`src/rtl/serial_adder_pkg.sv`:
```
// Shared definitions for the bit-serial adder sequencer: FSM encoding and default operand width.
package serial_adder_pkg;

    localparam int unsigned DEFAULT_W = 8;

    typedef enum logic [1:0] {
        IDLE  = 2'd0,
        SHIFT = 2'd1,
        DONE  = 2'd2
    } state_e;

endpackage

```
`src/rtl/full_adder.sv`:
```
// One-bit full adder; the only arithmetic element of the serial adder datapath.
module full_adder (
    input  logic a,
    input  logic b,
    input  logic c,
    output logic sum,
    output logic carry
);

    assign sum   = a ^ b ^ c;
    assign carry = (a & b) | (c & (a ^ b));

endmodule

```
`src/rtl/serial_adder_ctrl.sv`:
```
// Bit-serial W-bit adder: operands are shifted LSB-first through one shared full_adder.
// Optional signed-overflow output is enabled with SERIAL_ADD_OVF_EN.
module serial_adder_ctrl
    import serial_adder_pkg::*;
#(
    parameter int unsigned W = DEFAULT_W
) (
    input  logic         clk,
    input  logic         rst,
    input  logic         start,
    input  logic [W-1:0] a,
    input  logic [W-1:0] b,
    input  logic         cin,
    output logic         busy,
    output logic         done,
    output logic [W-1:0] sum,
    output logic         cout
`ifdef SERIAL_ADD_OVF_EN
    ,
    output logic         ovf
`endif
);

    localparam int unsigned CNT_W = $clog2(W + 1);

    state_e             state_q, state_d;
    logic [W-1:0]       a_sh_q, a_sh_d;
    logic [W-1:0]       b_sh_q, b_sh_d;
    logic [W-1:0]       sum_sh_q, sum_sh_d;
    logic               carry_q, carry_d;
    logic [CNT_W-1:0]   cnt_q, cnt_d;
    logic [W-1:0]       sum_q, sum_d;
    logic               cout_q, cout_d;
    logic               busy_q, busy_d;
    logic               done_q, done_d;
`ifdef SERIAL_ADD_OVF_EN
    logic               ovf_q, ovf_d;
`endif

    logic fa_sum;
    logic fa_carry;

    full_adder u_full_adder (
        .a     (a_sh_q[0]),
        .b     (b_sh_q[0]),
        .c     (carry_q),
        .sum   (fa_sum),
        .carry (fa_carry)
    );

    // Next-state and datapath control; IDLE and DONE accept a start identically.
    always_comb begin
        state_d  = state_q;
        a_sh_d   = a_sh_q;
        b_sh_d   = b_sh_q;
        sum_sh_d = sum_sh_q;
        carry_d  = carry_q;
        cnt_d    = cnt_q;
        sum_d    = sum_q;
        cout_d   = cout_q;
        busy_d   = 1'b0;
        done_d   = 1'b0;
`ifdef SERIAL_ADD_OVF_EN
        ovf_d    = ovf_q;
`endif
        unique case (state_q)
            IDLE, DONE: begin
                if (start) begin
                    a_sh_d  = a;
                    b_sh_d  = b;
                    carry_d = cin;
                    cnt_d   = '0;
                    state_d = SHIFT;
                    busy_d  = 1'b1;
                end else begin
                    state_d = IDLE;
                end
            end
            SHIFT: begin
                a_sh_d   = a_sh_q >> 1;
                b_sh_d   = b_sh_q >> 1;
                sum_sh_d = (sum_sh_q >> 1) | (W'(fa_sum) << (W - 1));
                carry_d  = fa_carry;
                cnt_d    = cnt_q + CNT_W'(1);
                if (cnt_q == CNT_W'(W - 1)) begin
                    state_d = DONE;
                    done_d  = 1'b1;
                    sum_d   = sum_sh_d;
                    cout_d  = fa_carry;
`ifdef SERIAL_ADD_OVF_EN
                    // Carry into the MSB is the carry register on the final bit.
                    ovf_d   = carry_q ^ fa_carry;
`endif
                end else begin
                    busy_d = 1'b1;
                end
            end
            default: begin
                state_d = IDLE;
            end
        endcase
    end

    always_ff @(posedge clk) begin
        if (rst) begin
            state_q  <= IDLE;
            a_sh_q   <= '0;
            b_sh_q   <= '0;
            sum_sh_q <= '0;
            carry_q  <= 1'b0;
            cnt_q    <= '0;
            sum_q    <= '0;
            cout_q   <= 1'b0;
            busy_q   <= 1'b0;
            done_q   <= 1'b0;
`ifdef SERIAL_ADD_OVF_EN
            ovf_q    <= 1'b0;
`endif
        end else begin
            state_q  <= state_d;
            a_sh_q   <= a_sh_d;
            b_sh_q   <= b_sh_d;
            sum_sh_q <= sum_sh_d;
            carry_q  <= carry_d;
            cnt_q    <= cnt_d;
            sum_q    <= sum_d;
            cout_q   <= cout_d;
            busy_q   <= busy_d;
            done_q   <= done_d;
`ifdef SERIAL_ADD_OVF_EN
            ovf_q    <= ovf_d;
`endif
        end
    end

    assign busy = busy_q;
    assign done = done_q;
    assign sum  = sum_q;
    assign cout = cout_q;
`ifdef SERIAL_ADD_OVF_EN
    assign ovf  = ovf_q;
`endif

endmodule

```
`config.mk`:
```
export PLATFORM = ihp-sg13g2
export DESIGN_NAME = serial_adder_ctrl
export DESIGN_NICKNAME = d
export VERILOG_FILES = /design/src/rtl/serial_adder_pkg.sv /design/src/rtl/full_adder.sv /design/src/rtl/serial_adder_ctrl.sv
export SDC_FILE = /design/constraint.sdc
export NUM_CORES = 1
export LEC_CHECK = 0
export ABC_AREA = 1
export BUFFER_PORTS_ARGS = -buffer_cell sg13g2_buf_1
export CORE_ASPECT_RATIO = 0.75
export CORE_MARGIN = 25
export CORE_UTILIZATION = 35
export DETAILED_ROUTE_END_ITERATION = 7
export MAX_ROUTING_LAYER = Metal4
export SYNTH_ARGS = -nofsm -noshare
export SYNTH_HDL_FRONTEND = slang
export SYNTH_SLANG_ARGS = --single-unit
```
`constraint.sdc`:
```
create_clock -name clk -period 1.3 [get_ports clk]
set_input_delay 0.065 -clock clk [delete_from_list [all_inputs] [get_ports clk]]
set_output_delay 0.065 -clock clk [all_outputs]
set_load 0.005 [all_outputs]
```
Word level (Yosys, flattened, before mapping)
Index checks and enable logic that the tools add are counted.

Register bits after elaboration: 42. Bits of input ports: 20. Output and inout bits: 11. Logic and storage cells: 44.

Add/sub/neg operators: 1. Eq/ne operators: 5. Muxes and demuxes: 15. Bitwise gates (word level): 7. Reduce and logical (&&, ||, !) cells: 6.

Operators with widths (number): $pmux 8 s2 (2); $mux 8 (2); $or 7x8->8 (1); $pmux 4 s2 (1); $mux 1 (5); $add 4x1->4 const B (1); $eq 4x3->1 const B (1); $mux 4 (1); $ne 2x2->1 const B (2); $pmux 1 s2 (2); $pmux 2 s2 (1); $reduce_and 2->1 (2); $reduce_or 2->1 (2); $and 1x1->1 (2); $eq 2x1->1 const B (1); $eq 2x2->1 const B (1); $logic_not 2->1 (1); $mux 2 (1); $reduce_bool 2->1 (1); $xor 1x1->1 (2); $not 1->1 (1); $or 1x1->1 (1).

Depth between registers and ports, before layout
Gate-level depths: netlist (run 1).

Depth after elaboration: 4. Mapped depth: 8. Gate-level depth less buffers: 7.

Modules after synthesis
A second synthesis (run 1) with hierarchy kept.

Cell total of the unflattened synthesis: 219. Area, all modules: 3605.2 um^2.

Modules (own cells, without submodules): serial_adder_ctrl (times used 1, cells each 208, area an instance 3516.3 um^2, sequential area each 2008.5 um^2); full_adder (times used 1, cells each 11, area an instance 88.9 um^2, sequential area each 0.0 um^2).

Least setup slack after synthesis (run 1)
OpenSTA, ideal clock, no wires.

Path kind: flip-flop to flip-flop. Start: register state_q[0]. End: register a_sh_q[0]. Library setup time: 0.121 ns. Arrival time: 0.647 ns. Data required time: 1.179 ns. Slack: 0.532 ns. Stages on the path, launching flop included: 7. Path buffers: 2. Period minus slack after synthesis: 0.768 ns. Cell sequence: dfrbpq_1 -> inv_1 -> nand2_1 -> buf_2 -> buf_2 -> nor3_1 -> nor3_1.

Cells in the longest elaborated chain, start to end: 4. Elaborated cells between the ends (all ways): 8. Those cells by class: eq/ne (3); mux (1); reduce/logical (4).

RTL lines: start: declaration (RTL line serial_adder_ctrl.sv:26) `state_e state_q, state_d;`; start signal: assignment (RTL line serial_adder_ctrl.sv:120) `state_q <= state_d;`; $eq 2x2->1 / $logic_not 2->1 (equally long branches) (RTL line serial_adder_ctrl.sv:66) `unique case (state_q)`; $reduce_or 2->1 (RTL line serial_adder_ctrl.sv:66); $ne 2x2->1 (no source line) / $reduce_bool 2->1 (equally long branches); $reduce_and 2->1 (no source line); end signal: assignment (RTL line serial_adder_ctrl.sv:121) `a_sh_q <= a_sh_d;`; end: declaration (RTL line serial_adder_ctrl.sv:27) `logic [W-1:0] a_sh_q, a_sh_d;`.

Parallel ways exist; a longest one is shown, timed or not. A chain may end at the register's enable or synchronous reset.

Final worst setup path (run 1)
Start: register state_q[1]. End: register cnt_q[3].

Cells in the longest elaborated chain, start to end: 4. Elaborated cells between the ends (all ways): 8. Those cells by class: eq/ne (3); mux (1); reduce/logical (4).

RTL lines: $eq 2x2->1 / $logic_not 2->1 (equally long branches) (RTL line serial_adder_ctrl.sv:66); $reduce_or 2->1 (RTL line serial_adder_ctrl.sv:66); $ne 2x2->1 (no source line) / $reduce_bool 2->1 (equally long branches); $reduce_and 2->1 (no source line); end signal: assignment (RTL line serial_adder_ctrl.sv:125) `cnt_q <= cnt_d;`; end: declaration (RTL line serial_adder_ctrl.sv:31) `logic [CNT_W-1:0] cnt_q, cnt_d;`.

Parallel ways exist; a longest one is shown, timed or not.

==> impl_metrics.toml, run 1 <==
[place]
portBuffers = 30
dpl_cell_area_sq_um = 3950
place_inst = 289
dpl.hpwl_um = 4710
gp_congestion = 0.569

[detailed_routing]
wl_metal2_um = 3140
postRouteAntennaNets = 0
routed-wl-metal3_um = 2730
dr.first_iter.drc_count = 90
drc = 0
vias_per_cell = 4.94
wl_um = 5890
avgRoutedWirePerCell_um = 19.3
drt-pass1-iter-count = 4
num_vias = 1506
route.metal4.wl_um = 15

[timing]
finClkSkew_ns = 0.00637
maxSlewViolCount = 0
period_share = 0.750
period_needed_ns = 0.975
slew_headroom = 0.927
setup_tns_ns = 0
worst_pin_slew_ns = 0.183
max_freq_mhz = 1030
drv_fanout = 0
rsz0062_at_grt = "no"
setup_viol = 0
finalHoldViolations = 0

[floorplan]
placementRows = 22
nWellTaps = 0
core_sq_um = 9500
die_w_um = 165
die_area_sq_um = 22400
start_util = 0.363
ioPinCount = 31
die_h_um = 136

[cells_and_area]
nets = 320
drive_gt1_frac = 0.0557
antenna_cells = 0
layout.cells.non_filler = 305
postLayoutCoreUtil = 0.434
fillCellCount = 627
stdcell_area_sq_um = 4120
area_growth_pct = 19.4

[synth]
yosysSeqAreaShare = 0.582
syn_area_sq_um = 3450
yosys_warnings = 1
synth.avg_cell_area_sq_um = 16.1
netlist_instances = 215
yosys.cell_types.count = 20
ys_seq_elements = 41

[cts]
cts_tree = "built"
cts_setup_buffers = 0
cts_buffers = 9
cts_num_sinks = 41
clockBufferDepth = 2
h-tree-depth = 3
clock_latency_ns = 0.23
post_cts_resized = 0
clkTransAtPathRegs_ns = 0.05
ctsHoldBuffers = 0
cts_root_buf = "buf_4"

[global_route]
grt_first_pass_wirelength_um = 9520
grt_max_degree = 9
globalRouteOverflowTotal = 0
grt_usage = 0.0535
antenna_found_initial = 0
grt_pass1_vias = 1598

[min_path]
hp-class = "in2reg"

[critical_path]
crit_fanout = 8
start_kind = "flip-flop"
worstPathRequired_ns = 1.41
critical_path_arrival_ns = 1.09
crit_path_end_kind = "flip-flop"
path_class = "reg2reg"

[power]
p_per_area_nw_per_um2 = 628
p_leak_uw = 0.341
vdd_drop_max_mv = 10.9

[job]
cap_violations = 0

[run_status]
outcome = "complete, no violations"
## power by group
group / total [uW] / switching (uW) / internal [uW]
combinational: 200 / 129 / 71.9
clock: 564 / 293 / 270
sequential: 1820 / 27.0 / 1800
total: 2590 / 449 / 2140
## path summary, 6_finish.rpt
path / cells past startpoint / slack [ns] / from / to
setup reg to reg: 7 / 0.33 / state_q[1] / cnt_q[3]
hold reg to reg: 2 / 0.29 / sum_sh_q[2] / sum_sh_q[2]
setup / recovery: 7 / 0.33 / state_q[1] / cnt_q[3]
hold / removal: 3 / 0.03 / b[7] / b_sh_q[7]
## cells by family (layout without fill, tap and decap cells)
logic type / after synthesis / after routing / share of synthesized area
AO/OA/AOI/OAI: 37 / 37 / 0.0982
buffers and inverters: 29 / 79 / 0.0641
other: 1 / 41 / 0.00210
XOR/XNOR: 2 / 2 / 0.00841
flip-flops: 41 / 41 / 0.582
AND/OR/NAND/NOR: 105 / 105 / 0.245
## sequential cells by signal, summed over array words and instances, names as in the netlist, 2 cells and up
signal,cells
cnt_q,4
state_q,2
b_sh_q,8
sum_sh_q,7
a_sh_q,8
sum,8
## layout by cell type (no fill, tap or decap), drive strengths merged
cell,n
buf,53
dfrbpq,41
tiehi,41
nor2,40
nor3,29
nand2,28
inv,26
o21ai,24
a21oi,11
nand3,4
nor2b,2
xnor2,2
nand2b,2
a22oi,2
## per-stage QoR
step	hold slack [ns]	power, uW	setup WS [ns]
after floorplan	0.121	1990	0.532
after global routing	0.00767	2690	0.218
after CTS	0.0134	2610	0.331
after detailed placement	0.266	2040	0.345
after global placement	0.259	2040	0.372
final	0.0260	2590	0.325
## synth_stat cells
library cell	number	area share
a21oi_1	11	0.029
a22oi_1	2	0.0063
buf_1	5	0.011
buf_2	3	0.0079
buf_8	2	0.014
dfrbpq_1	41	0.58
inv_1	17	0.027
inv_2	1	0.0021
inv_4	1	0.0032
nand2_1	25	0.053
nand2_2	3	0.0095
nand2b_1	2	0.0053
nand3_1	4	0.011
nor2_1	38	0.080
nor2_2	2	0.0063
nor2b_1	2	0.0053
nor3_1	29	0.076
o21ai_1	24	0.063
tiehi	1	0.0021
xnor2_1	2	0.0084
## layout make-up
cell class | instances | area, sq um | share of cell area
Timing Repair Buffer | 44 | 321 | 0.0779
Sequential cell | 41 | 2010 | 0.487
Clock buffer | 9 | 131 | 0.0317
Tie cell | 41 | 298 | 0.0722
Inverter | 19 | 111 | 0.0268
Multi-Input combinational cell | 144 | 1220 | 0.295
Clock inverter | 7 | 38.1 | 0.00924
## worst max-delay path: stages (launching register included)
cell and delay (ns):
dfrbpq_1 0.17, inv_1 0.04, nand2_2 0.13, buf_1 0.19, nor2_1 0.15, nand2_1 0.07
nand2_1 0.05, o21ai_1 0.05
## layer usage
| metal | track usage | vias to the layer above | part of all wire |
|---|---|---|---|
| Metal5 | - | - | 0 |
| Metal4 | 0 | 0 | 0.0025 |
| Metal3 | 0.0651 | 6 | 0.46 |
| Metal2 | 0.0917 | 636 | 0.53 |
| Metal1 | - | 864 | - |
Note: power is estimated with default switching activity, not from simulation.
==> run 2, diff against run 1 <==
==> constraint.sdc (replaced) <==
create_clock -name clk -period 0.89 [get_ports clk]
set_input_delay 0.0445 -clock clk [delete_from_list [all_inputs] [get_ports clk]]
set_output_delay 0.0445 -clock clk [all_outputs]
set_load 0.005 [all_outputs]
==> run 2 against run 1 <==
Net effect: final cell count rose by 5.9%; critical endpoint is now a_sh_q[0]; global-route usage up 0.14 points; power is 48% higher; register-to-register slack worse by 0.27 ns; count of clock-buffer cells in the layout unchanged; via count rose by 3.7%; design area is 5.5% higher.
==> impl_metrics.toml, run 2 (synthesis results as in run 1) <==
[critical_path]
crit_path_end_kind = "flip-flop"
crit_fanout = 7
ff2ff_path_depth = 6
path_class = "reg2reg"
worstPathRequired_ns = 1.00
crit_chain = "inv_2 > nand2_2 > buf_4 > buf_2 > o21ai_1 > nor3_1"
timing.rr.end = "a_sh_q[0]"
critical_path_arrival_ns = 0.94
r2r_setup_slack_ns = 0.06
r2r_start = "state_q[1]"
start_kind = "flip-flop"
critPathBufInv = 3
path_delay_family = "buffers and inverters"
cpPeakStageDelay_ns = 0.18
crit_slowest_cell = "dfrbpq_1"

[min_path]
hold_depth = 3
hold_start = "b[3]"
holdPathEnd = "b_sh_q[3]"
hp-class = "in2reg"

[timing]
setup_viol = 0
rsz0062_at_grt = "yes"
drv_fanout = 0
period_share = 0.936
hold_ws_ns = 0.0585
slew_headroom = 0.939
worst_pin_slew_ns = 0.152
finalHoldViolations = 0
max_freq_mhz = 1200
period_needed_ns = 0.833
maxSlewViolCount = 0
finClkSkew_ns = 0.00432

[floorplan]
nWellTaps = 0
die_area_sq_um = 22400
ioPinCount = 31
placementRows = 22
die_w_um = 165
die_h_um = 136
core_sq_um = 9500
start_util = 0.363

[cts]
h-tree-depth = 3
cts_root_buf = "buf_4"
clockBufferDepth = 2
clkTransAtPathRegs_ns = 0.04
cts_num_sinks = 41
clock_latency_ns = 0.22
cts_tree = "built"
cts_buffers = 9

[global_route]
grt_pass1_vias = 1682
grt_first_pass_wirelength_um = 9720
globalRouteOverflowTotal = 0
grt_max_degree = 9
antenna_found_initial = 0
grt_usage = 0.0548

[place]
dpl.hpwl_um = 4790
dpl_cell_area_sq_um = 4070
gp_congestion = 0.567
place_inst = 299
portBuffers = 30

[cells_and_area]
layout_common_cells = "buf_1, tiehi, dfrbpq_1, nor2_1, nor3_1"
final_common_cell = "buf_1"
area_growth_pct = 26.0
stdcell_area_sq_um = 4350
drive_gt1_frac = 0.108
layout.cells.non_filler = 323
antenna_cells = 0
nets = 338

[power]
p_per_area_nw_per_um2 = 879
vdd_drop_max_mv = 6.17
p_leak_uw = 0.332

[detailed_routing]
postRouteAntennaNets = 0
drt-pass1-iter-count = 4
num_vias = 1562
vias_per_cell = 4.84
dr.first_iter.drc_count = 70
avgRoutedWirePerCell_um = 18.5
wl_um = 5990
drc = 0

[job]
cap_violations = 0

[run_status]
outcome = "complete, no violations"
==> run 2: cell count changes in the layout (fill, tap and decap cells not counted), moves of 2 or more <==
cell and change:
buf_2 +8, inv_2 +2, nand2_1 -3, dlygate4sd3_1 +2
inv_1 -2, buf_8 +2, buf_1 +5, nand2_2 +3
==> run 2: layer usage <==
layer	routed length [um]	GRT usage	up-vias
Metal1	-	-	902
Metal2	3050	0.0900	656
Metal3	2910	0.0698	4
Metal4	34	0	0
Metal5	0	-	-
==> run 2: power by group <==
group	switching (uW)	total, uW	internal, uW
registers	36.9	2660	2630
clock network	422	818	395
logic	199	341	142
total	659	3820	3160
==> run 2: worst min-delay path: stages <==
cell    delay [ns]
buf_1         0.05
nor3_1        0.04
nor3_1        0.08
==> run 2: per-stage QoR <==
step                setup slack, ns  total power, uW   util  setup TNS, ns
floorplan                     0.122             2910      -              0
global placement            0.00478             3010  0.428              0
detailed placement          -0.0460             3010  0.428         -0.234
CTS                         0.00852             3850  0.452              0
global route                -0.0121             3990  0.458        -0.0231
finish                       0.0569             3820  0.458              0
==> run 2: layout make-up <==
cell class,instances,area [sq um]
Clock buffer,9,131
Clock inverter,7,38.1
Fill cell,613,5150
Inverter,19,114
Multi-Input combinational cell,144,1230
Sequential cell,41,2010
Tie cell,41,298
Timing Repair Buffer,62,524
==> run 2: repair_timing <==
item,in CTS,in global routing
hold buffers,2,0
resized for setup,2,9
endpoints found under the hold margin,2,0
setup buffers,2,4
endpoints found under the setup margin,11,21
pin swaps,4,6
==> run 2: how the worst max path moves through the flow <==
stage                          start   endpoint  slack [ns]  depth (start not counted)
after floorplan           state_q[0]  a_sh_q[0]        0.12                          6
final                     state_q[1]  a_sh_q[0]        0.06                          6
after global placement      cnt_q[1]     sum[7]       0.005                          6
after detailed placement    cnt_q[1]     sum[7]       -0.05                          6
after global routing        cnt_q[1]     sum[0]       -0.01                          6
after CTS                 state_q[1]  a_sh_q[0]       0.009                          6
==> run 3, diff against run 2 <==
--- a/config.mk
+++ b/config.mk
@@ -14,4 +14,5 @@
 export MAX_ROUTING_LAYER = Metal4
 export SYNTH_ARGS = -nofsm -noshare
 export SYNTH_HDL_FRONTEND = slang
+export SYNTH_HIERARCHICAL = 1
 export SYNTH_SLANG_ARGS = --single-unit
==> run 3 against run 2 <==
Net effect: global-route usage grew 0.28 points; synthesized cell count increased by 1.9%; maximum frequency is 1.1% lower; die area up 2.9%; register-to-register slack hardly changed; critical path type unchanged; largest cell class unchanged; highest routed layer unchanged.
==> impl_metrics.toml, run 3 <==
[synth]
synth_top_area_share = 0.557
yosys_warnings = 4
syn_area_sq_um = 3610
yosysTopAreaCell = "dfrbpq_1"
synthTopCellsByCount = "dfrbpq_1, nand2_1, nor3_1"
yosys.cell_types.count = 20
synth.avg_cell_area_sq_um = 16.5
yosysSeqAreaShare = 0.557
netlist_instances = 219
synthFlopType = "dfrbpq_1"
synthTopCellsByArea = "dfrbpq_1, nor3_1, o21ai_1, nand2_1, a21oi_1"
ys_seq_elements = 41
yosysMostFrequentCell = "dfrbpq_1"

[cells_and_area]
seqCellArea_sq_um = 2020
layout.cells.non_filler = 327
drive_gt1_frac = 0.190
final_common_cell = "buf_1"
postLayoutCoreUtil = 0.468
area_growth_pct = 26.0
antenna_cells = 0
multi_input_area_sq_um = 1330
fillCellCount = 603
layout_common_cells = "buf_1, tiehi, dfrbpq_1, nor3_1"
nets = 342

[cts]
clockBufferDepth = 2
cts_root_buf = "buf_4"
clkTransAtPathRegs_ns = 0.05
clock_latency_ns = 0.24
cts_tree = "built"
h-tree-depth = 3
cts_buffers = 9
cts_num_sinks = 41

[power]
p_per_area_nw_per_um2 = 861
total_power_uw = 3910
vdd_drop_max_mv = 4.91
p_leak_uw = 0.338

[place]
gp_congestion = 0.602
portBuffers = 30
dpl.hpwl_um = 5090
place_inst = 304

[global_route]
grt_max_degree = 9
grt_pass1_vias = 1768
globalRouteOverflowTotal = 0
grt_usage = 0.0576
antenna_found_initial = 0
grt_first_pass_wirelength_um = 10700

[timing]
hold_ws_ns = 0.0474
finClkSkew_ns = 0.00523
max_freq_mhz = 1190
maxSlewViolCount = 0
slew_headroom = 0.938
finalHoldViolations = 0
period_share = 0.946
drv_fanout = 0
worst_pin_slew_ns = 0.155
rsz0062_at_grt = "yes"
setup_viol = 0
period_needed_ns = 0.842

[floorplan]
die_w_um = 167
ioPinCount = 31
die_area_sq_um = 23100
die_h_um = 138
placementRows = 22
nWellTaps = 0
start_util = 0.372
core_sq_um = 9700

[detailed_routing]
num_vias = 1636
vias_per_cell = 5.00
drc = 0
postRouteAntennaNets = 0
avgRoutedWirePerCell_um = 20.1
wl_um = 6560
drt-pass1-iter-count = 4
dr.first_iter.drc_count = 129

[min_path]
hp-class = "in2reg"

[critical_path]
critical_path_arrival_ns = 0.96
crit_path_end_kind = "flip-flop"
start_kind = "flip-flop"
crit_fanout = 5
worstPathRequired_ns = 1.01
path_class = "reg2reg"

[job]
cap_violations = 0

[run_status]
outcome = "complete, no violations"
==> run 3: changes by cell type after synthesis, sizes merged, moves of 3 or more <==
| cell | change |
|---|---|
| nor3 | +3 |
| a21oi | +4 |
| nand4 | +4 |
| nor2 | -12 |
| inv | +3 |
| nand2 | +3 |
| nand3 | +4 |
==> run 3: cells by family (layout without fill, tap and decap cells) <==
family | after synthesis | after routing | share of synthesized area
compound gates | 37 | 37 | 0.0931
xor+xnor | 1 | 1 | 0.00403
buf+inv | 34 | 102 | 0.0740
flops | 41 | 41 | 0.557
other cells | 1 | 41 | 0.00201
simple gates | 105 | 105 | 0.270
==> run 3: power breakdown <==
part | total (uW) | internal [uW] | switching (uW)
combinational | 388 | 163 | 225
clock | 850 | 395 | 454
sequential | 2670 | 2630 | 45.8
total | 3910 | 3190 | 725
==> run 3: timing repair <==
action,CTS,global route
setup buffers,0,5
hold buffers,2,0
resized for setup,0,17
hold endpoints to repair,2,0
endpoints found under the setup margin,0,28
==> run 3: worst paths after layout <==
check / depth (start not counted) / slack [ns] / start / to
min: 3 / 0.05 / a[6] / a_sh_q[6]
min reg2reg: 2 / 0.29 / cout / cout
max: 6 / 0.05 / cnt_q[3] / done
max reg2reg: 6 / 0.05 / cnt_q[3] / done
==> run 3: final cells by class <==
cell class / count / share of cell area
Sequential cell: 41 / 0.444
Tie cell: 41 / 0.0655
Inverter: 22 / 0.0296
Clock buffer: 9 / 0.0288
Clock inverter: 7 / 0.00839
Multi-Input combinational cell: 143 / 0.293
Timing Repair Buffer: 64 / 0.131
==> run 3: through the flow <==
| stage | cell area, sq um | worst slack [ns] | setup TNS (ns) |
|---|---|---|---|
| after global placement | 4250 | 0.0361 | 0 |
| final | 4540 | 0.0481 | 0 |
| after global routing | 4540 | -0.0210 | -0.0761 |
| after floorplan | 3900 | 0.131 | 0 |
| after detailed placement | 4250 | 0.0421 | 0 |
| after CTS | 4450 | 0.0240 | 0 |
==> run 3: routing by layer <==
metal / part of all wire / wire (um) / track usage / vias to the layer above
Metal1: - / - / - / 925
Metal2: 0.49 / 3210 / 0.0919 / 703
Metal3: 0.51 / 3340 / 0.0758 / 8
Metal4: 0.0021 / 14 / 0 / 0
Metal5: 0 / 0 / - / -
==> run 3: worst max-delay path: stages (launching register included) <==
cell,delay [ns]
dfrbpq_2,0.20
inv_2,0.03
nand2_2,0.05
nor2_2,0.13
buf_2,0.12
nand3_1,0.14
inv_1,0.06
